The PDK used here is ASAP7 with modified .lib files: the timing, capacitance and power values were changed, while the .lef, .gds and wire RC files are unchanged. All results below are for the modified .lib, and differ from what the original PDK gives.

`config.mk`:
```
export PLATFORM = asap7
export DESIGN_NAME = rv_alu_issue_flat
export DESIGN_NICKNAME = d
export VERILOG_FILES = /design/src/rtl/rv_alu_issue_if.sv /design/src/rtl/rv_alu_issue.sv /design/src/flat_wrapper.sv
export SDC_FILE = /design/constraint.sdc
export NUM_CORES = 1
export LEC_CHECK = 0
export BUFFER_PORTS_ARGS = -buffer_cell BUFx4_ASAP7_75t_R
export CAP_MARGIN = 20
export CORE_MARGIN = 1.2
export CORE_UTILIZATION = 46
export CORNER = WC
export CTS_BUF_LIST = BUFx8_ASAP7_75t_R
export CTS_CLUSTER_SIZE = 24
export DETAILED_ROUTE_END_ITERATION = 7
export HOLD_SLACK_MARGIN = 10.0
export PLACE_DENSITY_LB_ADDON = 0.25
export REMOVE_ABC_BUFFERS = 1
export SYNTH_ARGS = -nofsm -noshare
export SYNTH_HDL_FRONTEND = slang
export SYNTH_SLANG_ARGS = --single-unit
export WC_NLDM_LIB_FILES = /design/modified/asap7sc7p5t_AO_RVT_SS_nldm_211120.lib /design/modified/asap7sc7p5t_INVBUF_RVT_SS_nldm_220122.lib /design/modified/asap7sc7p5t_OA_RVT_SS_nldm_211120.lib /design/modified/asap7sc7p5t_SIMPLE_RVT_SS_nldm_211120.lib /design/modified/asap7sc7p5t_SEQ_RVT_SS_nldm_220123.lib
```
`constraint.sdc`:
```
# times in ps, capacitances in fF
create_clock -name clk -period 404 [get_ports clk]
set_clock_uncertainty 15 [all_clocks]
set_input_delay 0 -clock clk [delete_from_list [all_inputs] [get_ports clk]]
set_output_delay 0 -clock clk [all_outputs]
set_load 10 [all_outputs]
```
`src/rtl/rv_alu_issue_if.sv`:
```
// rv_alu_issue_if: issue-stage handshake bundle.
// Upstream instr side (vld/rdy + instr, pc, rs data) and ALU side (vld/rdy + operands).
// Ports (slave = issue stage):
//   instr_vld_i/instr_rdy_o, instr_i, pc_i, rs1_data_i, rs2_data_i
//   alu_vld_o/alu_rdy_i, opr_a_o, opr_b_o, op_sel_o, rd_o, illegal_o
interface rv_alu_issue_if;
  logic        instr_vld_i;
  logic        instr_rdy_o;
  logic [31:0] instr_i;
  logic [31:0] pc_i;
  logic [31:0] rs1_data_i;
  logic [31:0] rs2_data_i;
  logic        alu_vld_o;
  logic        alu_rdy_i;
  logic [31:0] opr_a_o;
  logic [31:0] opr_b_o;
  logic [3:0]  op_sel_o;
  logic [4:0]  rd_o;
  logic        illegal_o;

  modport slave (
    input  instr_vld_i, instr_i, pc_i,
    input  rs1_data_i, rs2_data_i, alu_rdy_i,
    output instr_rdy_o, alu_vld_o,
    output opr_a_o, opr_b_o, op_sel_o,
    output rd_o, illegal_o
  );

  modport master (
    output instr_vld_i, instr_i, pc_i,
    output rs1_data_i, rs2_data_i, alu_rdy_i,
    input  instr_rdy_o, alu_vld_o,
    input  opr_a_o, opr_b_o, op_sel_o,
    input  rd_o, illegal_o
  );
endinterface

```
`src/rtl/rv_alu_issue.sv`:
```
// rv_alu_issue: RV32I decode-and-issue stage feeding the ALU.
// Decodes op select, muxes operands, registers result behind valid/ready.
// Ports: clk, reset_n (async active-low), bus (rv_alu_issue_if.slave).
// Option: RV_ALU_ISSUE_SKID_EN adds a skid entry so instr_rdy_o is a flop.
module rv_alu_issue (
  input  logic          clk,
  input  logic          reset_n,
  rv_alu_issue_if.slave bus
);

  localparam logic [3:0] OP_ADD = 4'h0;
  localparam logic [3:0] OP_SUB = 4'h1;
  localparam logic [3:0] OP_SLL = 4'h2;
  localparam logic [3:0] OP_LSR = 4'h3;
  localparam logic [3:0] OP_ASR = 4'h4;
  localparam logic [3:0] OP_OR  = 4'h5;
  localparam logic [3:0] OP_AND = 4'h6;
  localparam logic [3:0] OP_XOR = 4'h7;
  localparam logic [3:0] OP_EQL = 4'h8;
  localparam logic [3:0] OP_ULT = 4'h9;
  localparam logic [3:0] OP_UGE = 4'hA;
  localparam logic [3:0] OP_SLT = 4'hB;
  localparam logic [3:0] OP_SGE = 4'hC;

  typedef struct packed {
    logic [31:0] a;
    logic [31:0] b;
    logic [3:0]  op;
    logic [4:0]  rd;
    logic        ill;
  } ent_t;

  // alt selects SUB/ASR on the funct7=0x20 encodings
  function automatic logic [3:0] f3_op(
    input logic [2:0] f3,
    input logic       alt
  );
    unique case (f3)
      3'b000:  f3_op = alt ? OP_SUB : OP_ADD;
      3'b001:  f3_op = OP_SLL;
      3'b010:  f3_op = OP_SLT;
      3'b011:  f3_op = OP_ULT;
      3'b100:  f3_op = OP_XOR;
      3'b101:  f3_op = alt ? OP_ASR : OP_LSR;
      3'b110:  f3_op = OP_OR;
      default: f3_op = OP_AND;
    endcase
  endfunction

  logic [31:0] ins;
  logic [6:0]  opc;
  logic [2:0]  f3;
  logic [6:0]  f7;
  logic [31:0] imm_i;
  logic [31:0] imm_s;
  logic [31:0] imm_u;
  logic        f7_0;
  logic        f7_20;
  logic        shf;
  ent_t        dec;

  assign ins   = bus.instr_i;
  assign opc   = ins[6:0];
  assign f3    = ins[14:12];
  assign f7    = ins[31:25];
  assign f7_0  = (f7 == 7'h00);
  assign f7_20 = (f7 == 7'h20);
  assign shf   = (f3 == 3'b001) || (f3 == 3'b101);
  assign imm_i = {{20{ins[31]}}, ins[31:20]};
  assign imm_s = {{20{ins[31]}}, ins[31:25], ins[11:7]};
  assign imm_u = {ins[31:12], 12'h000};

  always_comb begin
    dec.a   = 32'h0;
    dec.b   = 32'h0;
    dec.op  = OP_ADD;
    dec.rd  = ins[11:7];
    dec.ill = 1'b0;
    unique case (1'b1)
      opc == 7'b0110011: begin
        dec.a   = bus.rs1_data_i;
        dec.b   = bus.rs2_data_i;
        dec.op  = f3_op(f3, f7_20);
        dec.ill = !(f7_0 ||
                    (f7_20 && (f3 == 3'b000 || f3 == 3'b101)));
      end
      opc == 7'b0010011: begin
        dec.a   = bus.rs1_data_i;
        dec.b   = shf ? {27'h0, ins[24:20]} : imm_i;
        dec.op  = f3_op(f3, f3 == 3'b101 && f7_20);
        dec.ill = shf && !(f7_0 || (f3 == 3'b101 && f7_20));
      end
      opc == 7'b0110111: begin
        dec.b = imm_u;
      end
      opc == 7'b0010111: begin
        dec.a = bus.pc_i;
        dec.b = imm_u;
      end
      opc == 7'b0000011: begin
        dec.a = bus.rs1_data_i;
        dec.b = imm_i;
      end
      opc == 7'b0100011: begin
        dec.a = bus.rs1_data_i;
        dec.b = imm_s;
      end
      opc == 7'b1100011: begin
        dec.a = bus.rs1_data_i;
        dec.b = bus.rs2_data_i;
        unique case (f3)
          3'b000, 3'b001: dec.op = OP_EQL;
          3'b100:         dec.op = OP_SLT;
          3'b101:         dec.op = OP_SGE;
          3'b110:         dec.op = OP_ULT;
          3'b111:         dec.op = OP_UGE;
          default:        dec.ill = 1'b1;
        endcase
      end
      (opc == 7'b1101111) ||
      (opc == 7'b1100111 && f3 == 3'b000): begin
        dec.a = bus.pc_i;
        dec.b = 32'd4;
      end
      default: dec.ill = 1'b1;
    endcase
    // illegal entries carry a clean ADD 0,0 so the ALU result is benign
    if (dec.ill) begin
      dec.a  = 32'h0;
      dec.b  = 32'h0;
      dec.op = OP_ADD;
    end
  end

  ent_t out_q, out_d;
  logic vld_q, vld_d;
  logic rdy;
  logic in_xfer;
  logic out_xfer;

  assign out_xfer = vld_q && bus.alu_rdy_i;
  assign in_xfer  = bus.instr_vld_i && rdy;

`ifdef RV_ALU_ISSUE_SKID_EN
  ent_t skid_q, skid_d;
  logic skid_vld_q, skid_vld_d;

  assign rdy = !skid_vld_q;

  always_comb begin
    out_d      = out_q;
    vld_d      = vld_q;
    skid_d     = skid_q;
    skid_vld_d = skid_vld_q;
    if (!vld_q || out_xfer) begin
      // skid full implies rdy=0, so no input can race the refill
      if (skid_vld_q) begin
        out_d      = skid_q;
        vld_d      = 1'b1;
        skid_vld_d = 1'b0;
      end else if (in_xfer) begin
        out_d = dec;
        vld_d = 1'b1;
      end else begin
        vld_d = 1'b0;
      end
    end else if (in_xfer) begin
      skid_d     = dec;
      skid_vld_d = 1'b1;
    end
  end

  always_ff @(posedge clk or negedge reset_n) begin
    if (!reset_n) begin
      skid_q     <= '0;
      skid_vld_q <= 1'b0;
    end else begin
      skid_q     <= skid_d;
      skid_vld_q <= skid_vld_d;
    end
  end
`else
  assign rdy = !vld_q || bus.alu_rdy_i;

  always_comb begin
    out_d = out_q;
    vld_d = vld_q;
    if (in_xfer) begin
      out_d = dec;
      vld_d = 1'b1;
    end else if (out_xfer) begin
      vld_d = 1'b0;
    end
  end
`endif

  always_ff @(posedge clk or negedge reset_n) begin
    if (!reset_n) begin
      out_q <= '0;
      vld_q <= 1'b0;
    end else begin
      out_q <= out_d;
      vld_q <= vld_d;
    end
  end

  assign bus.instr_rdy_o = rdy;
  assign bus.alu_vld_o   = vld_q;
  assign bus.opr_a_o     = out_q.a;
  assign bus.opr_b_o     = out_q.b;
  assign bus.op_sel_o    = out_q.op;
  assign bus.rd_o        = out_q.rd;
  assign bus.illegal_o   = out_q.ill;

endmodule

```
`src/flat_wrapper.sv`:
```
// flat-port wrapper written by rule: the top's interface ports become plain ports
module rv_alu_issue_flat 
  (clk, reset_n, bus_instr_vld_i, bus_instr_i, bus_pc_i, bus_rs1_data_i, bus_rs2_data_i, bus_alu_rdy_i, bus_instr_rdy_o, bus_alu_vld_o, bus_opr_a_o, bus_opr_b_o, bus_op_sel_o, bus_rd_o, bus_illegal_o);
  rv_alu_issue_if bus_i ();
  input  logic clk;
  input  logic reset_n;
  input wire logic [$bits(bus_i.instr_vld_i)-1:0] bus_instr_vld_i;
  input wire logic [$bits(bus_i.instr_i)-1:0] bus_instr_i;
  input wire logic [$bits(bus_i.pc_i)-1:0] bus_pc_i;
  input wire logic [$bits(bus_i.rs1_data_i)-1:0] bus_rs1_data_i;
  input wire logic [$bits(bus_i.rs2_data_i)-1:0] bus_rs2_data_i;
  input wire logic [$bits(bus_i.alu_rdy_i)-1:0] bus_alu_rdy_i;
  output wire logic [$bits(bus_i.instr_rdy_o)-1:0] bus_instr_rdy_o;
  output wire logic [$bits(bus_i.alu_vld_o)-1:0] bus_alu_vld_o;
  output wire logic [$bits(bus_i.opr_a_o)-1:0] bus_opr_a_o;
  output wire logic [$bits(bus_i.opr_b_o)-1:0] bus_opr_b_o;
  output wire logic [$bits(bus_i.op_sel_o)-1:0] bus_op_sel_o;
  output wire logic [$bits(bus_i.rd_o)-1:0] bus_rd_o;
  output wire logic [$bits(bus_i.illegal_o)-1:0] bus_illegal_o;
  assign bus_i.instr_vld_i = bus_instr_vld_i;
  assign bus_i.instr_i = bus_instr_i;
  assign bus_i.pc_i = bus_pc_i;
  assign bus_i.rs1_data_i = bus_rs1_data_i;
  assign bus_i.rs2_data_i = bus_rs2_data_i;
  assign bus_i.alu_rdy_i = bus_alu_rdy_i;
  assign bus_instr_rdy_o = bus_i.instr_rdy_o;
  assign bus_alu_vld_o = bus_i.alu_vld_o;
  assign bus_opr_a_o = bus_i.opr_a_o;
  assign bus_opr_b_o = bus_i.opr_b_o;
  assign bus_op_sel_o = bus_i.op_sel_o;
  assign bus_rd_o = bus_i.rd_o;
  assign bus_illegal_o = bus_i.illegal_o;
  rv_alu_issue u_core (.clk(clk), .reset_n(reset_n), .bus(bus_i));
endmodule
```
`asap7_excerpts/config.mk`:
```
# From asap7/config.mk (excerpt)
# A value set with ?= is a default, which the design's own settings replace.
export DONT_USE_CELLS          = *x1p*_ASAP7* *xp*_ASAP7*
export DONT_USE_CELLS          += SDF* ICG*
export MIN_ROUTING_LAYER       ?= M2
export MIN_CLK_ROUTING_LAYER   ?= M4
export MAX_ROUTING_LAYER       ?= M7
```
`asap7_excerpts/tech.lef`:
```
# From asap7/lef/asap7_tech_1x_201209.lef (excerpt)
LAYER M1
  TYPE ROUTING ;
  DIRECTION VERTICAL ;
  PITCH 0.036 ;
  WIDTH 0.018 ;
END M1
LAYER M2
  TYPE ROUTING ;
  DIRECTION HORIZONTAL ;
  WIDTH 0.018 ;
  PITCH 0.045 0.036 ;
END M2
LAYER M3
  TYPE ROUTING ;
  DIRECTION VERTICAL ;
  PITCH 0.036 ;
  WIDTH 0.018 ;
END M3
LAYER M4
  TYPE ROUTING ;
  DIRECTION HORIZONTAL ;
  PITCH 0.048 ;
  WIDTH 0.024 ;
END M4
LAYER M5
  TYPE ROUTING ;
  DIRECTION VERTICAL ;
  PITCH 0.048 ;
  WIDTH 0.024 ;
END M5
LAYER M6
  TYPE ROUTING ;
  DIRECTION HORIZONTAL ;
  PITCH 0.064 ;
  WIDTH 0.032 ;
END M6
LAYER M7
  TYPE ROUTING ;
  DIRECTION VERTICAL ;
  PITCH 0.064 ;
  WIDTH 0.032 ;
  TYPE ROUTING ;
  DIRECTION VERTICAL ;
END M7
# From asap7/lef/asap7sc7p5t_28_R_1x_220121a.lef (excerpt)
SITE asap7sc7p5t
  CLASS CORE ;
  SIZE 0.054 BY 0.270 ;
END asap7sc7p5t
```
`asap7_excerpts/setRC.tcl`:
```
# From asap7/setRC.tcl (excerpt)
# kohm/um and fF/um, for estimates until the routed wires are extracted.
set_layer_rc -layer M2 -resistance 4.62311E-02 -capacitance 1.84542E-01
set_layer_rc -layer M3 -resistance 3.63251E-02 -capacitance 1.53955E-01
set_layer_rc -layer M4 -resistance 2.03083E-02 -capacitance 1.89434E-01
set_layer_rc -layer M5 -resistance 1.93005E-02 -capacitance 1.71593E-01
set_layer_rc -layer M6 -resistance 1.18619E-02 -capacitance 1.76146E-01
set_layer_rc -layer M7 -resistance 1.25311E-02 -capacitance 1.47030E-01
set_wire_rc -signal -resistance 3.23151E-02 -capacitance 1.73323E-01
set_wire_rc -clock -resistance 5.13971E-02 -capacitance 1.44549E-01
```
`asap7_excerpts/modified/cells.lib`:
```
/* modified .lib (not the original values) */
/* Excerpt of the modified library that the flow read. Cells: for some kinds of gate, the type with
   the most total area after synthesis of run 1. Some cells of the worst setup path after layout of
   run 1 are included. Some of that path's arcs have their delay table, with only the index points
   near the path's slews and loads. Of an arc's conditions, only those that set its delay on the
   path are kept. The other tables are samples, cut to their first index points. Units and nominal
   conditions, the same in each file, are given once. Everything else is left out. */
/* /design/modified/asap7sc7p5t_AO_RVT_SS_nldm_211120.lib (modified) */
library (asap7sc7p5t_AO_RVT_SS_nldm_211120) {
  delay_model : table_lookup;
  capacitive_load_unit (1,ff);
  leakage_power_unit : "1pW";
  time_unit : "1ps";
  voltage_unit : "1V";
  input_threshold_pct_fall : 50;
  input_threshold_pct_rise : 50;
  nom_voltage : 0.63;
  output_threshold_pct_fall : 50;
  output_threshold_pct_rise : 50;
  slew_lower_threshold_pct_fall : 10;
  slew_lower_threshold_pct_rise : 10;
  slew_upper_threshold_pct_fall : 90;
  slew_upper_threshold_pct_rise : 90;
  lu_table_template (delay_template_7x7_x1) {
    variable_1 : input_net_transition;
    variable_2 : total_output_net_capacitance;
  }
  power_lut_template (power_template_7x7_x1) {
    variable_1 : input_transition_time;
    variable_2 : total_output_net_capacitance;
  }
  cell (AO32x1_ASAP7_75t_R) {
    area : 0.11664;
    leakage_power () {
      value : 977.623;
    }
    pin (Y) {
      direction : output;
      function : "(A1 * A2 * A3) + (B1 * B2)";
      internal_power () {
        related_pin : "B2";
        when : "(!A1 * !A2 * !A3 * B1)";
        rise_power (power_template_7x7_x1) {
          index_1 ("5, 10");
          index_2 ("0.72, 1.44");
          values ( \
            "0.106341, 0.109622", \
            "0.104528, 0.107946" \
          );
        }
      }
    }
    pin (A1) {
      direction : input;
      capacitance : 0.401601;
      rise_capacitance : 0.399131;
      fall_capacitance : 0.401601;
    }
    pin (A2) {
      direction : input;
      capacitance : 0.329254;
      rise_capacitance : 0.329254;
      fall_capacitance : 0.326948;
    }
    pin (A3) {
      direction : input;
      capacitance : 0.370792;
      rise_capacitance : 0.370792;
      fall_capacitance : 0.367507;
    }
    pin (B1) {
      direction : input;
      capacitance : 0.357237;
      rise_capacitance : 0.357237;
      fall_capacitance : 0.357035;
    }
    pin (B2) {
      direction : input;
      capacitance : 0.320861;
      rise_capacitance : 0.320861;
      fall_capacitance : 0.317257;
    }
  }
  cell (AOI211x1_ASAP7_75t_R) {
    area : 0.17496;
    pin (Y) {
      direction : output;
      function : "(!A1 * !B * !C) + (!A2 * !B * !C)";
      timing () {
        related_pin : "B";
        timing_sense : negative_unate;
        timing_type : combinational;
        when : "(!A1 * A2 * !C)";
        cell_fall (delay_template_7x7_x1) {
          index_1 ("40, 80");
          index_2 ("1.44, 2.88");
          values ( \
            "26.3071, 33.5997", \
            "36.2076, 46.3621" \
          );
        }
      }
    }
    pin (A1) {
      direction : input;
      capacitance : 0.654229;
      rise_capacitance : 0.651995;
      fall_capacitance : 0.654229;
    }
    pin (A2) {
      direction : input;
      capacitance : 0.724861;
      rise_capacitance : 0.71669;
      fall_capacitance : 0.724861;
    }
    pin (B) {
      direction : input;
      capacitance : 0.7053;
      rise_capacitance : 0.697789;
      fall_capacitance : 0.7053;
    }
    pin (C) {
      direction : input;
      capacitance : 0.777792;
      rise_capacitance : 0.777792;
      fall_capacitance : 0.77534;
    }
  }
  cell (AOI22x1_ASAP7_75t_R) {
    area : 0.1458;
    pin (Y) {
      direction : output;
      function : "(!A1 * !B1) + (!A1 * !B2) + (!A2 * !B1) + (!A2 * !B2)";
      timing () {
        related_pin : "B1";
        timing_sense : negative_unate;
        timing_type : combinational;
        when : "(!A1 * A2 * B2)";
        cell_rise (delay_template_7x7_x1) {
          index_1 ("40, 80, 160");
          index_2 ("0.72, 1.44");
          values ( \
            "25.7644, 30.5916", \
            "31.8687, 37.7279", \
            "39.7259, 47.4177" \
          );
        }
      }
    }
    pin (A1) {
      direction : input;
      capacitance : 0.849384;
      rise_capacitance : 0.849384;
      fall_capacitance : 0.838128;
    }
    pin (A2) {
      direction : input;
      capacitance : 0.964997;
      rise_capacitance : 0.964997;
      fall_capacitance : 0.96461;
    }
    pin (B1) {
      direction : input;
      capacitance : 0.77497;
      rise_capacitance : 0.77497;
      fall_capacitance : 0.772495;
    }
    pin (B2) {
      direction : input;
      capacitance : 0.892981;
      rise_capacitance : 0.884716;
      fall_capacitance : 0.892981;
    }
  }
}
/* /design/modified/asap7sc7p5t_INVBUF_RVT_SS_nldm_220122.lib (modified) */
library (asap7sc7p5t_INVBUF_RVT_SS_nldm_211120) {
  lu_table_template (delay_template_7x7_x1) {
    variable_1 : input_net_transition;
    variable_2 : total_output_net_capacitance;
  }
  power_lut_template (power_template_7x7_x1) {
    variable_1 : input_transition_time;
    variable_2 : total_output_net_capacitance;
  }
  cell (BUFx2_ASAP7_75t_R) {
    area : 0.0729;
    leakage_power () {
      value : 905.232;
    }
    pin (Y) {
      direction : output;
      function : "A";
      internal_power () {
        related_pin : "A";
        rise_power (power_template_7x7_x1) {
          index_1 ("5, 10");
          index_2 ("1.44, 2.88");
          values ( \
            "0.175276, 0.183259", \
            "0.172852, 0.180568" \
          );
        }
      }
    }
    pin (A) {
      direction : input;
      capacitance : 0.562215;
      rise_capacitance : 0.562215;
      fall_capacitance : 0.562076;
    }
  }
  cell (BUFx6f_ASAP7_75t_R) {
    area : 0.1458;
    pin (Y) {
      direction : output;
      function : "A";
      timing () {
        related_pin : "A";
        timing_sense : positive_unate;
        timing_type : combinational;
        cell_fall (delay_template_7x7_x1) {
          index_1 ("40, 80, 160");
          index_2 ("11.52, 23.04");
          values ( \
            "49.6305, 60.6856", \
            "61.5333, 72.8433", \
            "77.2549, 89.0193" \
          );
        }
      }
    }
    pin (A) {
      direction : input;
      capacitance : 1.24236;
      rise_capacitance : 1.24236;
      fall_capacitance : 1.241;
    }
  }
  cell (INVx1_ASAP7_75t_R) {
    area : 0.04374;
    leakage_power () {
      value : 289.935;
    }
    pin (Y) {
      direction : output;
      function : "!A";
      timing () {
        related_pin : "A";
        timing_sense : negative_unate;
        timing_type : combinational;
        cell_rise (delay_template_7x7_x1) {
          index_1 ("5, 10, 20");
          index_2 ("0.72, 1.44, 2.88");
          values ( \
            "11.2277, 16.5243, 26.9829", \
            "13.2272, 18.5604, 29.0309", \
            "17.1873, 22.6325, 33.1266" \
          );
        }
      }
    }
    pin (A) {
      direction : input;
      capacitance : 0.509314;
      rise_capacitance : 0.509314;
      fall_capacitance : 0.508739;
    }
  }
}
/* /design/modified/asap7sc7p5t_OA_RVT_SS_nldm_211120.lib (modified) */
library (asap7sc7p5t_OA_RVT_SS_nldm_211120) {
  lu_table_template (delay_template_7x7_x1) {
    variable_1 : input_net_transition;
    variable_2 : total_output_net_capacitance;
  }
  cell (OA21x2_ASAP7_75t_R) {
    area : 0.10206;
    leakage_power () {
      value : 2071.41;
    }
    pin (Y) {
      direction : output;
      function : "(A1 * B) + (A2 * B)";
      timing () {
        related_pin : "A1";
        timing_sense : positive_unate;
        timing_type : combinational;
        cell_rise (delay_template_7x7_x1) {
          index_1 ("5, 10, 20");
          index_2 ("1.44, 2.88, 5.76");
          values ( \
            "30.4993, 36.3595, 46.5879", \
            "32.0457, 37.914, 48.1457", \
            "35.5325, 41.3728, 51.6123" \
          );
        }
      }
    }
    pin (A1) {
      direction : input;
      capacitance : 0.456574;
      rise_capacitance : 0.452415;
      fall_capacitance : 0.456574;
    }
    pin (A2) {
      direction : input;
      capacitance : 0.483202;
      rise_capacitance : 0.483202;
      fall_capacitance : 0.482509;
    }
    pin (B) {
      direction : input;
      capacitance : 0.473131;
      rise_capacitance : 0.473131;
      fall_capacitance : 0.467737;
    }
  }
}
/* /design/modified/asap7sc7p5t_SIMPLE_RVT_SS_nldm_211120.lib (modified) */
library (asap7sc7p5t_SIMPLE_RVT_SS_nldm_211120) {
  lu_table_template (delay_template_7x7_x1) {
    variable_1 : input_net_transition;
    variable_2 : total_output_net_capacitance;
  }
  cell (AND3x1_ASAP7_75t_R) {
    area : 0.08748;
    leakage_power () {
      value : 1221.32;
    }
    pin (Y) {
      direction : output;
      function : "(A * B * C)";
      timing () {
        related_pin : "A";
        timing_sense : positive_unate;
        timing_type : combinational;
        cell_rise (delay_template_7x7_x1) {
          index_1 ("5, 10");
          index_2 ("0.72, 1.44, 2.88");
          values ( \
            "42.7192, 50.4904, 63.9723", \
            "44.3317, 52.0571, 65.5776" \
          );
        }
      }
    }
    pin (A) {
      direction : input;
      capacitance : 0.537695;
      rise_capacitance : 0.536105;
      fall_capacitance : 0.537695;
    }
    pin (B) {
      direction : input;
      capacitance : 0.50091;
      rise_capacitance : 0.50091;
      fall_capacitance : 0.491944;
    }
    pin (C) {
      direction : input;
      capacitance : 0.500136;
      rise_capacitance : 0.500136;
      fall_capacitance : 0.489437;
    }
  }
  cell (NAND2x1_ASAP7_75t_R) {
    area : 0.08748;
    leakage_power () {
      value : 489.552;
    }
    pin (Y) {
      direction : output;
      function : "(!A) + (!B)";
    }
    pin (A) {
      direction : input;
      capacitance : 0.989642;
      rise_capacitance : 0.989642;
      fall_capacitance : 0.954889;
    }
    pin (B) {
      direction : input;
      capacitance : 0.989155;
      rise_capacitance : 0.989057;
      fall_capacitance : 0.989155;
    }
  }
  cell (NAND2x2_ASAP7_75t_R) {
    area : 0.1458;
    pin (Y) {
      direction : output;
      function : "(!A) + (!B)";
      timing () {
        related_pin : "B";
        timing_sense : negative_unate;
        timing_type : combinational;
        cell_rise (delay_template_7x7_x1) {
          index_1 ("40, 80");
          index_2 ("2.88, 5.76, 11.52");
          values ( \
            "43.4789, 58.0427, 85.3628", \
            "58.0675, 77.6841, 107.42" \
          );
        }
      }
    }
    pin (A) {
      direction : input;
      capacitance : 1.91661;
      rise_capacitance : 1.91661;
      fall_capacitance : 1.85145;
    }
    pin (B) {
      direction : input;
      capacitance : 2.04472;
      rise_capacitance : 2.04472;
      fall_capacitance : 2.04224;
    }
  }
  cell (NOR3x1_ASAP7_75t_R) {
    area : 0.16038;
    leakage_power () {
      value : 1026.25;
    }
    pin (Y) {
      direction : output;
      function : "(!A * !B * !C)";
      timing () {
        related_pin : "A";
        timing_sense : negative_unate;
        timing_type : combinational;
        cell_rise (delay_template_7x7_x1) {
          index_1 ("5, 10");
          index_2 ("0.72, 1.44");
          values ( \
            "17.5093, 23.5766", \
            "18.8521, 24.9852" \
          );
        }
      }
    }
    pin (A) {
      direction : input;
      capacitance : 1.05115;
      rise_capacitance : 1.05115;
      fall_capacitance : 1.04716;
    }
    pin (B) {
      direction : input;
      capacitance : 1.01894;
      rise_capacitance : 0.988388;
      fall_capacitance : 1.01894;
    }
    pin (C) {
      direction : input;
      capacitance : 0.980585;
      rise_capacitance : 0.944052;
      fall_capacitance : 0.980585;
    }
  }
  cell (OR2x2_ASAP7_75t_R) {
    area : 0.08748;
    leakage_power () {
      value : 731.195;
    }
    pin (Y) {
      direction : output;
      function : "(A) + (B)";
      timing () {
        related_pin : "A";
        timing_sense : positive_unate;
        timing_type : combinational;
        cell_fall (delay_template_7x7_x1) {
          index_1 ("20, 40");
          index_2 ("2.88, 5.76");
          values ( \
            "72.3317, 86.284", \
            "80.1698, 94.2011" \
          );
        }
      }
    }
    pin (A) {
      direction : input;
      capacitance : 0.392618;
      rise_capacitance : 0.385654;
      fall_capacitance : 0.392618;
    }
    pin (B) {
      direction : input;
      capacitance : 0.404061;
      rise_capacitance : 0.404061;
      fall_capacitance : 0.403226;
    }
  }
  cell (TIEHIx1_ASAP7_75t_R) {
    area : 0.04374;
    leakage_power () {
      value : 0.428838;
    }
    pin (H) {
      direction : output;
      function : "1";
    }
  }
  cell (XOR2x2_ASAP7_75t_R) {
    area : 0.16038;
    leakage_power () {
      value : 1974.92;
    }
    pin (Y) {
      direction : output;
      function : "(A * !B) + (!A * B)";
      timing () {
        related_pin : "A";
        timing_sense : positive_unate;
        timing_type : combinational;
        when : "!B";
        cell_rise (delay_template_7x7_x1) {
          index_1 ("5, 10");
          index_2 ("1.44, 2.88");
          values ( \
            "49.5668, 58.7284", \
            "51.7524, 60.8945" \
          );
        }
      }
    }
    pin (A) {
      direction : input;
      capacitance : 0.610024;
      rise_capacitance : 0.564125;
      fall_capacitance : 0.610024;
    }
    pin (B) {
      direction : input;
      capacitance : 0.648832;
      rise_capacitance : 0.648832;
      fall_capacitance : 0.643069;
    }
  }
}
/* /design/modified/asap7sc7p5t_SEQ_RVT_SS_nldm_220123.lib (modified) */
library (asap7sc7p5t_SEQ_RVT_SS_nldm_220123) {
  lu_table_template (delay_template_7x7) {
    variable_1 : input_net_transition;
    variable_2 : total_output_net_capacitance;
  }
  power_lut_template (passive_power_template_7x1) {
    variable_1 : input_transition_time;
  }
  cell (DFFASRHQNx1_ASAP7_75t_R) {
    area : 0.37908;
    leakage_power () {
      value : 2362.59;
    }
    pin (QN) {
      direction : output;
      function : "IQN";
      timing () {
        related_pin : "CLK";
        timing_sense : non_unate;
        timing_type : rising_edge;
        cell_fall (delay_template_7x7) {
          index_1 ("20, 40, 80");
          index_2 ("0.72, 1.44");
          values ( \
            "79.0087, 87.6113", \
            "85.3616, 93.9633", \
            "95.496, 104.131" \
          );
        }
      }
    }
    pin (CLK) {
      direction : input;
      capacitance : 0.429642;
      rise_capacitance : 0.429642;
      fall_capacitance : 0.429062;
      internal_power () {
        when : "(!D * !RESETN * !SETN * !QN)";
        rise_power (passive_power_template_7x1) {
          index_1 ("5, 10, 20");
          values ( \
            "0.229249, 0.227552, 0.224862" \
          );
        }
      }
    }
    pin (D) {
      direction : input;
      capacitance : 0.522533;
      rise_capacitance : 0.522533;
      fall_capacitance : 0.516476;
    }
    pin (RESETN) {
      direction : input;
      capacitance : 0.696985;
      rise_capacitance : 0.696985;
      fall_capacitance : 0.694055;
    }
    pin (SETN) {
      direction : input;
      capacitance : 1.01615;
      rise_capacitance : 1.01615;
      fall_capacitance : 1.01564;
    }
    ff (IQN,IQNN) {
      clear : "!SETN";
      clocked_on : "CLK";
      next_state : "!D";
      preset : "!RESETN";
    }
  }
}
```
(results with the modified .lib)
Cells and area after synthesis of run 1, for the excerpt's cell types
Cells by type: DFFASRHQNx1 (number 75, total area 28.431 sq um); AO32x1 (number 72, total area 8.398 sq um); BUFx2 (number 92, total area 6.707 sq um); INVx1 (number 83, total area 3.630 sq um); AND3x1 (number 11, total area 0.962 sq um); OA21x2 (number 8, total area 0.816 sq um); NAND2x1 (number 7, total area 0.612 sq um); XOR2x2 (number 2, total area 0.321 sq um); AOI22x1 (number 2, total area 0.292 sq um); BUFx6f (number 2, total area 0.292 sq um); OR2x2 (number 3, total area 0.262 sq um); AOI211x1 (number 1, total area 0.175 sq um); NOR3x1 (number 1, total area 0.160 sq um); TIEHIx1 (number 1, total area 0.044 sq um); types not in the excerpt (17) (number 110, total area 13.559 sq um); all cells (number 470, total area 64.662 sq um).

Cell delays on the worst setup path of the routed design of run 1
Loads are pin plus wire capacitance. Wire resistance can move a delay away from a plain table lookup.

Path type: register to register. Clock arrival at the launching flip-flop: 86.8 ps.

Arc by arc: DFFASRHQNx1 (timing arc CLK -> QN, edge in and out rise -> fall, input wire delay 0.0 ps, slew at the input 28.1 ps, load capacitance 1.24 fF, arc delay 87.8 ps, output arrival 174.6 ps); OR2x2 (timing arc A -> Y, edge in and out fall -> fall, input wire delay 0.1 ps, slew at the input 38.4 ps, load capacitance 2.96 fF, arc delay 79.7 ps, output arrival 254.4 ps); NAND2x2 (timing arc B -> Y, edge in and out fall -> rise, input wire delay 0.4 ps, slew at the input 41.4 ps, load capacitance 4.20 fF, arc delay 50.5 ps, output arrival 305.4 ps); AOI211x1 (timing arc B -> Y, edge in and out rise -> fall, input wire delay 0.8 ps, slew at the input 62.9 ps, load capacitance 2.67 fF, arc delay 39.6 ps, output arrival 345.7 ps); BUFx6f (timing arc A -> Y, edge in and out fall -> fall, input wire delay 0.2 ps, slew at the input 63.8 ps, load capacitance 20.19 fF, arc delay 60.3 ps, output arrival 406.2 ps); AOI22x1 (timing arc B1 -> Y, edge in and out fall -> rise, input wire delay 10.0 ps, slew at the input 60.8 ps, load capacitance 0.70 fF, arc delay 28.8 ps, output arrival 445.1 ps).

Arrival time: 445.2 ps. Data required time: 443.3 ps. Slack: -1.8 ps.

(results with the modified .lib)
==> results.ini, run 1 <==
[yosys]
avgSynthCellArea_sq_um = 0.1376
synth_top_area_cell = DFFASRHQNx1
ys_ff_latch = 75
ys.flop_type = DFFASRHQNx1
synthSimpleGateAreaFrac_pct = 5.637
synth_top_area_share_pct = 43.97
yosys_warnings = 1
synth_area_sq_um = 64.66
synth_compound_area_share_pct = 31.82
async_reset_ff_share_pct = 100.0
syn_inst = 470
synth_comb_area_leader = compound AO/OA/AOI/OAI gates
synthAdderAreaFrac_pct = 0
synthXorXnorAreaFrac_pct = 0.4961
synth.distinct_cells = 31
seq_area_frac_synth_pct = 43.97
yosys-top-cells-area = DFFASRHQNx1 44%, AO32x1 13%, BUFx2 10%, AO22x1 8.7%, INVx1 5.6%

[finish]
design_area_sq_um = 102.7
layout-drive-gt1-share_pct = 53.25
fin_util_pct = 75.12
layout.nets = 1004
syn_to_final_growth_pct = 58.78
diodes = 0

[place]
io_buffers = 207
pre_cts_slack_ps = -32.49
place_area_sq_um = 86.37
place_congestion = 0.5569
hpwlAfterDp_um = 1346

[drt]
first_pass_iters = 4
drt-total-wl_um = 1990
ant_nets = 0
wl_per_cell_um = 2.066
drcViolationCount = 0
num_vias = 6485
drtIter0Drc = 304
viasPerCell = 6.734

[power_and_ir_drop]
power.density_nw_per_um2 = 3663
irDropWorstVdd_uv = 2138
p_total_mw = 0.3761
p_leak_nw = 713.0

[cts]
cts_tree = built
htree_levels = 3
clkTransAtPathRegs_ps = 28
cts-buffers-inserted = 9
cts-root-buf = BUFx8
clockBufferDepth = 2
clk_latency_ps = 87
cts_setup_buffers = 0
cts_sinks = 75

[critical_path]
slowest_stage = DFFASRHQNx1
startpoint = u_core.bus.alu_vld_o$_DFFE_PN0P_
required_ps = 443
cp_max_fo = 35
worstSetupStartpointType = flip-flop
reg2reg_from = u_core.bus.alu_vld_o$_DFFE_PN0P_
critPathKind = reg2reg
critical_path_arrival_ps = 445
crit_chain = OR2x2 -> NAND2x2 -> AOI211x1 -> BUFx6f -> AOI22x1
end_kind = flip-flop
max_stage_delay_ps = 88

[sta]
hold_ws_ps = 11.25
drv_slew = 0
min_period_ps = 405.8
min_period_over_period_pct = 100.5
timing.fmax_ghz = 2.464
rsz0062_at_grt = true
relSlewSlack_pct = 62.65
fin_ws_ps = -1.842
setup_viol = 8
tightest_slew_ps = 119.5
finalHoldViolCount = 0

[die]
start_util_pct = 47.31
ios = 208
die_h_um = 14.26
rows = 43
dieArea_sq_um = 203.2
core_sq_um = 136.7
chipWidth_um = 14.26

[hold_path]
hp-class = in2reg
worst_hold_startpoint = bus_rs1_data_i[10]

[flow_run]
drv_cap = 0

[global_route]
overflow = 0
grt_usage_pct = 11.44
first_global_vias = 6057
grt_pass1_wl_um = 3058
grt_max_degree = 51

[run_status]
status = complete, but fails checks
violations = negative setup slack

==> worst max-delay path, delay by kind of cell (launching register included) <==
| kind | cells | cell delay [ps] |
|---|---|---|
| AND/OR/NAND/NOR | 2 | 130 |
| flip-flops | 1 | 88 |
| buffers and inverters | 1 | 60 |
| AO/OA/AOI/OAI | 2 | 68 |
==> layer usage <==
metal  GRT usage, %  routed length [um]  share of wire, %  up-vias
M7                0                   0                 0        -
M6                0                   0                 0        0
M5            4.013                  99               5.0        0
M4            3.712                 246                12      109
M3            23.72                 996                50      586
M2            24.30                 648                33     3403
M1                -                   -                 -     2387
==> where the power goes <==
| group | internal [mW] | leakage [nW] | total, mW | switching (mW) |
|---|---|---|---|---|
| combinational | 0.0660 | 611 | 0.111 | 0.0444 |
| sequential | 0.108 | 82.2 | 0.109 | 0.000677 |
| clock | 0.0904 | 19.6 | 0.156 | 0.0656 |
==> cells by family (layout without fill, tap and decap cells) <==
kind of cell / Yosys count / in the layout
AO/OA/AOI/OAI: 166 / 166
XOR/XNOR: 2 / 2
buffers and inverters: 189 / 522
flip-flops: 75 / 75
other: 1 / 75
AND/OR/NAND/NOR: 37 / 37
==> what timing repair did <==
item | CTS | global route
pin swaps | 0 | 1
endpoints found under the setup margin | 46 | 69
hold endpoints to repair | 117 | 24
hold buffers | 157 | 31
==> final cells by class <==
class | count | area (sq um)
fillers | 653 | 34.00
well taps | 86 | 2.508
repair buffers | 422 | 37.81
multi-input cells | 205 | 24.65
flip-flops and latches | 75 | 28.43
clock inverters | 6 | 0.5540
clock buffers | 10 | 1.750
tie cells | 75 | 3.281
inverters | 84 | 3.689
==> metrics by stage <==
| step | instances | setup TNS [ps] |
|---|---|---|
| 4_1_cts | 932 | 0 |
| 3_5_place_dp | 759 | -1914 |
| 6_report | 963 | -4.537 |
| 5_1_grt | 963 | -363.4 |
| 2_1_floorplan | 439 | -45382 |
| 3_3_place_gp | 759 | -1582 |
==> synth_stat cells (3+ instances only) <==
cell         count
AND2x2           5
AND3x1          11
AND4x1           4
AO21x1          12
AO221x1         21
AO22x1          43
AO32x1          72
BUFx2           92
BUFx3           11
DFFASRHQNx1     75
INVx1           83
NAND2x1          7
OA211x2          3
OA21x2           8
OR2x2            3
==> sequential cells by signal, summed over array words and instances (netlist names) <==
signal	cells
u_core.bus.opr_a_o	32
u_core.bus.op_sel_o	4
u_core.bus.illegal_o	1
u_core.bus.alu_vld_o	1
u_core.bus.opr_b_o	32
u_core.bus.rd_o	5
==> worst paths after layout <==
path                                                      endpoint  slack, ps  cells past startpoint
worst max-delay path              u_core.bus.illegal_o$_DFFE_PN0P_         -2                      5
worst min-delay path            u_core.bus.opr_a_o[10]$_DFFE_PN0P_         11                      4
worst max register to register    u_core.bus.illegal_o$_DFFE_PN0P_         -2                      5
worst min register to register    u_core.bus.illegal_o$_DFFE_PN0P_         61                      1
max in group asynchronous       u_core.bus.op_sel_o[3]$_DFFE_PN0P_        288                      5
min in group asynchronous       u_core.bus.opr_b_o[24]$_DFFE_PN0P_         25                      5
==> layout by cell type, fill, tap and decap left out, types with 2 or more instances in the layout <==
cell type,synthesis,layout
INVx5,0,3
AND2x2,5,4
NAND2x1,7,6
BUFx6f,2,12
INVx1,83,83
BUFx4,0,206
AOI22x1,2,2
OR2x2,3,3
AND4x1,4,4
AO21x1,12,12
DFFASRHQNx1,75,75
AO32x1,72,72
BUFx8,0,11
TIEHIx1,1,75
OR3x1,2,2
OA211x2,3,3
BUFx2,92,201
AO22x1,43,43
OA21x2,8,8
INVx4,0,2
XOR2x2,2,2
AND3x1,11,11
AO221x1,21,21
Note: power is estimated with default switching activity, not from simulation.
==> run 2, diff against run 1 <==
--- a/config.mk
+++ b/config.mk
@@ -7,6 +7,7 @@
 export LEC_CHECK = 0
 export BUFFER_PORTS_ARGS = -buffer_cell BUFx4_ASAP7_75t_R
 export CAP_MARGIN = 20
+export CORE_ASPECT_RATIO = 0.7
 export CORE_MARGIN = 1.2
 export CORE_UTILIZATION = 46
 export CORNER = WC
(results with the modified .lib)
==> run 2 against run 1 <==
  * The run still ends with negative setup slack unresolved
  * Power up 0.83%
  * Die area is 0.44% higher
  * Hold slack better by 0.12 ps
  * First-iteration DRC count is 35% lower
  * Critical endpoint is now u_core.bus.opr_a_o[27]$_DFFE_PN0P_
  * Via count up 3.1%
  * Design area is 2.2% higher
==> results.ini, run 2 (synthesis gave the netlist of run 1 again) <==
[sta]
rsz0062_at_grt = true
relSlewSlack_pct = 63.81
finalHoldViolCount = 0
min_period_ps = 416.7
timing.fmax_ghz = 2.400
drv_slew = 0
setup_viol = 68
tightest_slew_ps = 115.8
fin_ws_ps = -12.73
hold_ws_ps = 11.36
min_period_over_period_pct = 103.2

[drt]
ant_nets = 0
wl_per_cell_um = 2.193
drcViolationCount = 0
viasPerCell = 6.872
drtIter0Drc = 197
drt-total-wl_um = 2134
num_vias = 6686
first_pass_iters = 4

[place]
pre_cts_slack_ps = -31.80
hpwlAfterDp_um = 1359
io_buffers = 207
place_congestion = 0.5401

[power_and_ir_drop]
power.density_nw_per_um2 = 3613
irDropWorstVdd_uv = 2455
p_leak_nw = 734.4
p_total_mw = 0.3792

[die]
core_sq_um = 137.0
chipWidth_um = 16.57
rows = 36
start_util_pct = 47.20
die_h_um = 12.32
dieArea_sq_um = 204.1
ios = 208

[critical_path]
slowest_stage = DFFASRHQNx1
critPathKind = reg2reg
startpoint = u_core.bus.alu_vld_o$_DFFE_PN0P_
required_ps = 469
worstSetupEndpoint = u_core.bus.opr_a_o[27]$_DFFE_PN0P_
rr_worst_depth = 6
max_stage_delay_ps = 88
worst-path-buf-inv = 2
crit_chain = OR2x2 -> NAND2x2 -> AOI211x1 -> BUFx6f -> BUFx12f -> AO32x1
critical_path_arrival_ps = 482
cp_max_fo = 23
end_kind = flip-flop
reg2reg_from = u_core.bus.alu_vld_o$_DFFE_PN0P_
rr_endpoint = u_core.bus.opr_a_o[27]$_DFFE_PN0P_
cp.depth = 6
reg2reg_slack_ps = -13
worstSetupStartpointType = flip-flop
crit_family = simple AND/OR/NAND/NOR gates

[finish]
final_cell_mix = 216 x BUFx2, 206 x BUFx4, 84 x INVx1, 75 x DFFASRHQNx1, 75 x TIEHIx1
layout.nets = 1028
layout-drive-gt1-share_pct = 54.38
syn_to_final_growth_pct = 62.30
diodes = 0
final_common_cell = BUFx2

[global_route]
grt_usage_pct = 11.55
overflow = 0
grt_max_degree = 47
grt_pass1_wl_um = 3038
first_global_vias = 6082

[cts]
cts_tree = built
clkTransAtPathRegs_ps = 28
cts-root-buf = BUFx8
cts-buffers-inserted = 9
cts_sinks = 75
clockBufferDepth = 2
clk_latency_ps = 87
htree_levels = 3

[run_status]
status = complete, but fails checks
violations = negative setup slack

[flow_run]
drv_cap = 0

[hold_path]
hp-class = in2reg

==> run 2: changes by cell type in the layout (fill, tap and decap cells not counted), sizes merged <==
cell	previous run	this run
CKINVDC	0	1
BUF	432	455
==> run 2: cell type report <==
| class | instances | area, sq um |
|---|---|---|
| fill | 633 | 32.05 |
| clock inverter | 7 | 0.8019 |
| tap | 72 | 2.100 |
| timing repair buffer | 446 | 40.42 |
| inverter | 84 | 3.689 |
| tie | 75 | 3.281 |
| multi-input combinational | 205 | 24.65 |
| sequential | 75 | 28.43 |
| clock buffer | 9 | 1.575 |
==> run 2: routing by layer <==
| layer | track usage (%) | wire [um] | vias up |
|---|---|---|---|
| M1 | - | - | 2435 |
| M2 | 24.67 | 674 | 3468 |
| M3 | 22.34 | 1023 | 671 |
| M4 | 5.763 | 334 | 112 |
| M5 | 4.029 | 102 | 0 |
| M6 | 0 | 0 | 0 |
| M7 | 0 | 0 | - |
==> run 2: report_power, final <==
group	switching [mW]	internal, mW
clock network	0.0670	0.0825
registers	0.000660	0.108
logic	0.0472	0.0730
total	0.115	0.264
==> run 2: worst register-to-register path: cells and delay by family, from the launching register on <==
kind	cells	stage delay (ps)
flops	1	88
simple gates	2	134
buf+inv	2	94
compound gates	2	79
==> run 2: timing repair <==
action,CTS,global route
endpoints found under the setup margin,69,70
hold buffers,155,48
pin swaps,0,4
cloned,0,4
setup buffers,0,2
hold endpoints to repair,109,38
==> run 2: worst min-delay path by stage <==
| stage | depth (start not counted) | start | endpoint |
|---|---|---|---|
| final | 4 | bus_rs1_data_i[26] | u_core.bus.opr_a_o[26]$_DFFE_PN0P_ |
| after global routing | 4 | bus_rs2_data_i[27] | u_core.bus.opr_b_o[27]$_DFFE_PN0P_ |
| after CTS | 3 | bus_rs2_data_i[18] | u_core.bus.opr_b_o[18]$_DFFE_PN0P_ |
| after detailed placement | 1 | reset_n | u_core.bus.opr_b_o[20]$_DFFE_PN0P_ |
| after global placement | 1 | reset_n | u_core.bus.rd_o[4]$_DFFE_PN0P_ |
| after floorplan | 0 | reset_n | u_core.bus.alu_vld_o$_DFFE_PN0P_ |
==> run 2: per-stage QoR <==
stage | instances | area, sq um | setup TNS, ps | util (%)
final | 973 | 104.9 | -639.8 | 76.61
after global routing | 973 | 104.9 | -1358 | 76.61
after floorplan | 439 | 59.94 | -45382 | -
after CTS | 919 | 100.2 | -17.92 | 73.11
after detailed placement | 748 | 86.26 | -1903 | 62.96
after global placement | 748 | 86.26 | -1580 | 62.96
==> run 3, diff against run 2 <==
--- a/config.mk
+++ b/config.mk
@@ -9,7 +9,7 @@
 export CAP_MARGIN = 20
 export CORE_ASPECT_RATIO = 0.7
 export CORE_MARGIN = 1.2
-export CORE_UTILIZATION = 46
+export CORE_UTILIZATION = 48
 export CORNER = WC
 export CTS_BUF_LIST = BUFx8_ASAP7_75t_R
 export CTS_CLUSTER_SIZE = 24
==> constraint.sdc (replaced) <==
# times in ps, capacitances in fF
create_clock -name clk -period 386 [get_ports clk]
set_clock_uncertainty 15 [all_clocks]
set_input_delay 0 -clock clk [delete_from_list [all_inputs] [get_ports clk]]
set_output_delay 0 -clock clk [all_outputs]
set_load 10 [all_outputs]
(results with the modified .lib)
==> run 3 against run 2 <==
  * The flow still finishes with violations (negative setup slack)
  * Routed wire length down 1.6%
  * Sequential share of layout area up 0.51 points
  * First-iteration DRC count grew 28%
  * Largest power group unchanged
==> results.ini, run 3 (synthesis gave the netlist of run 1 again) <==
[cts]
cts_setup_buffers = 0
cts-buffers-inserted = 9
cts-root-buf = BUFx8
clockBufferDepth = 2
clk_latency_ps = 86
htree_levels = 3
clkTransAtPathRegs_ps = 26
cts_tree = built
cts_sinks = 75

[critical_path]
worstSetupStartpointType = flip-flop
critPathKind = reg2reg
rr_worst_depth = 5
required_ps = 449
cp_max_fo = 26
critical_path_arrival_ps = 464
crit_family = simple AND/OR/NAND/NOR gates
end_kind = flip-flop
crit_chain = OR2x2 -> NAND2x2 -> AOI211x1 -> BUFx5 -> AO32x1
reg2reg_from = u_core.bus.alu_vld_o$_DFFE_PN0P_
max_stage_delay_ps = 84
slowest_stage = DFFASRHQNx1
rr_endpoint = u_core.bus.opr_a_o[14]$_DFFE_PN0P_
worst-path-buf-inv = 1
reg2reg_slack_ps = -14

[die]
rows = 35
start_util_pct = 49.50
chipWidth_um = 16.27
die_h_um = 12.11
dieArea_sq_um = 197.1
core_sq_um = 130.6
ios = 208

[sta]
setup_viol = 69
tightest_slew_ps = 118.1
min_period_over_period_pct = 103.7
timing.fmax_ghz = 2.499
rsz0062_at_grt = true
min_period_ps = 400.1
relSlewSlack_pct = 63.10
fin_ws_ps = -14.10
finalSetupTns_ps = -556.1
finalHoldViolCount = 0
drv_slew = 0

[place]
place_congestion = 0.5712
dp.cells = 753
hpwlAfterDp_um = 1391
io_buffers = 207
pre_cts_slack_ps = -51.28

[finish]
final_cell_mix = 206 x BUFx2, 206 x BUFx4, 83 x INVx1, 75 x DFFASRHQNx1, 75 x TIEHIx1
syn_to_final_growth_pct = 59.32
instances_no_fill = 956
layout.nets = 1014
layout-drive-gt1-share_pct = 53.72
diodes = 0

[hold_path]
whs_path_depth = 4
hp-class = in2reg
worst_hold_startpoint = bus_rs1_data_i[17]
min_to = u_core.bus.opr_a_o[17]$_DFFE_PN0P_

[power_and_ir_drop]
irDropWorstVdd_uv = 2395
p_total_mw = 0.4007
p_leak_nw = 720.9
power.density_nw_per_um2 = 3889

[global_route]
overflow = 0
grt_max_degree = 44
grt_usage_pct = 12.46
first_global_vias = 6175
grt_pass1_wl_um = 3165

[drt]
ant_nets = 0
drt-total-wl_um = 2099
drcViolationCount = 0
num_vias = 6587
wl_per_cell_um = 2.196
viasPerCell = 6.890
drtIter0Drc = 253
first_pass_iters = 4

[run_status]
status = complete, but fails checks
violations = negative setup slack

[flow_run]
drv_cap = 0

## run 3: cell count changes in the layout (fill, tap and decap cells not counted), sizes merged
cell and change:
BUF -12, INV -2, CKINVDC -1
## run 3: worst min-delay path, delay by kind of cell
family	cells	cell delay (ps)
AOI/OAI and AO/OA	2	67
buffers and inverters	2	68
## run 3: metrics by stage
step	cell area (sq um)	hold WS (ps)	util (%)
final	103.0	10.85	78.86
after global routing	103.0	10.24	78.86
after CTS	100.6	-16.63	76.98
after detailed placement	86.79	41.74	66.44
after global placement	86.79	38.02	66.44
after floorplan	59.94	-40.99	-
## run 3: final cells by class
| cell class | count | area [sq um] |
|---|---|---|
| inverters | 84 | 3.689 |
| tie cells | 75 | 3.281 |
| flip-flops and latches | 75 | 28.43 |
| multi-input cells | 205 | 24.60 |
| clock buffers | 11 | 1.925 |
| repair buffers | 432 | 38.70 |
| fillers | 578 | 27.61 |
| well taps | 70 | 2.041 |
| clock inverters | 4 | 0.3645 |
## run 3: timing repair
item | 4_1_cts | 5_1_grt
cloned | 0 | 0
endpoints found under the hold margin | 113 | 26
endpoints found under the setup margin | 74 | 73
hold buffers | 155 | 33
## run 3: worst max path at each step
stage	startpoint	endpoint	slack, ps	depth (start not counted)
2_1_floorplan	u_core.bus.alu_vld_o$_DFFE_PN0P_	u_core.bus.op_sel_o[0]$_DFFE_PN0P_	-655	4
4_1_cts	u_core.bus.alu_vld_o$_DFFE_PN0P_	u_core.bus.opr_a_o[14]$_DFFE_PN0P_	-12	5
3_5_place_dp	bus_instr_i[25]	u_core.bus.opr_a_o[1]$_DFFE_PN0P_	-51	6
6_report	u_core.bus.alu_vld_o$_DFFE_PN0P_	u_core.bus.opr_a_o[14]$_DFFE_PN0P_	-14	5
5_1_grt	u_core.bus.alu_vld_o$_DFFE_PN0P_	u_core.bus.opr_a_o[2]$_DFFE_PN0P_	-25	4
3_3_place_gp	bus_instr_i[25]	u_core.bus.opr_b_o[24]$_DFFE_PN0P_	-47	6
## run 3: layer usage
layer | wire, um | vias up | share of wire, % | track usage (%)
M1 | - | 2406 | - | -
M2 | 636 | 3386 | 30 | 27.31
M3 | 994 | 671 | 47 | 23.78
M4 | 355 | 120 | 17 | 6.044
M5 | 112 | 4 | 5.3 | 4.210
M6 | 0 | 0 | 0 | 0
M7 | 0 | - | 0 | 0
## run 3: power by group
part	internal, mW	switching (mW)	leakage, nW	total [mW]
sequential	0.113	0.000686	82.2	0.114
clock	0.101	0.0667	19.9	0.168
combinational	0.0709	0.0476	619	0.119
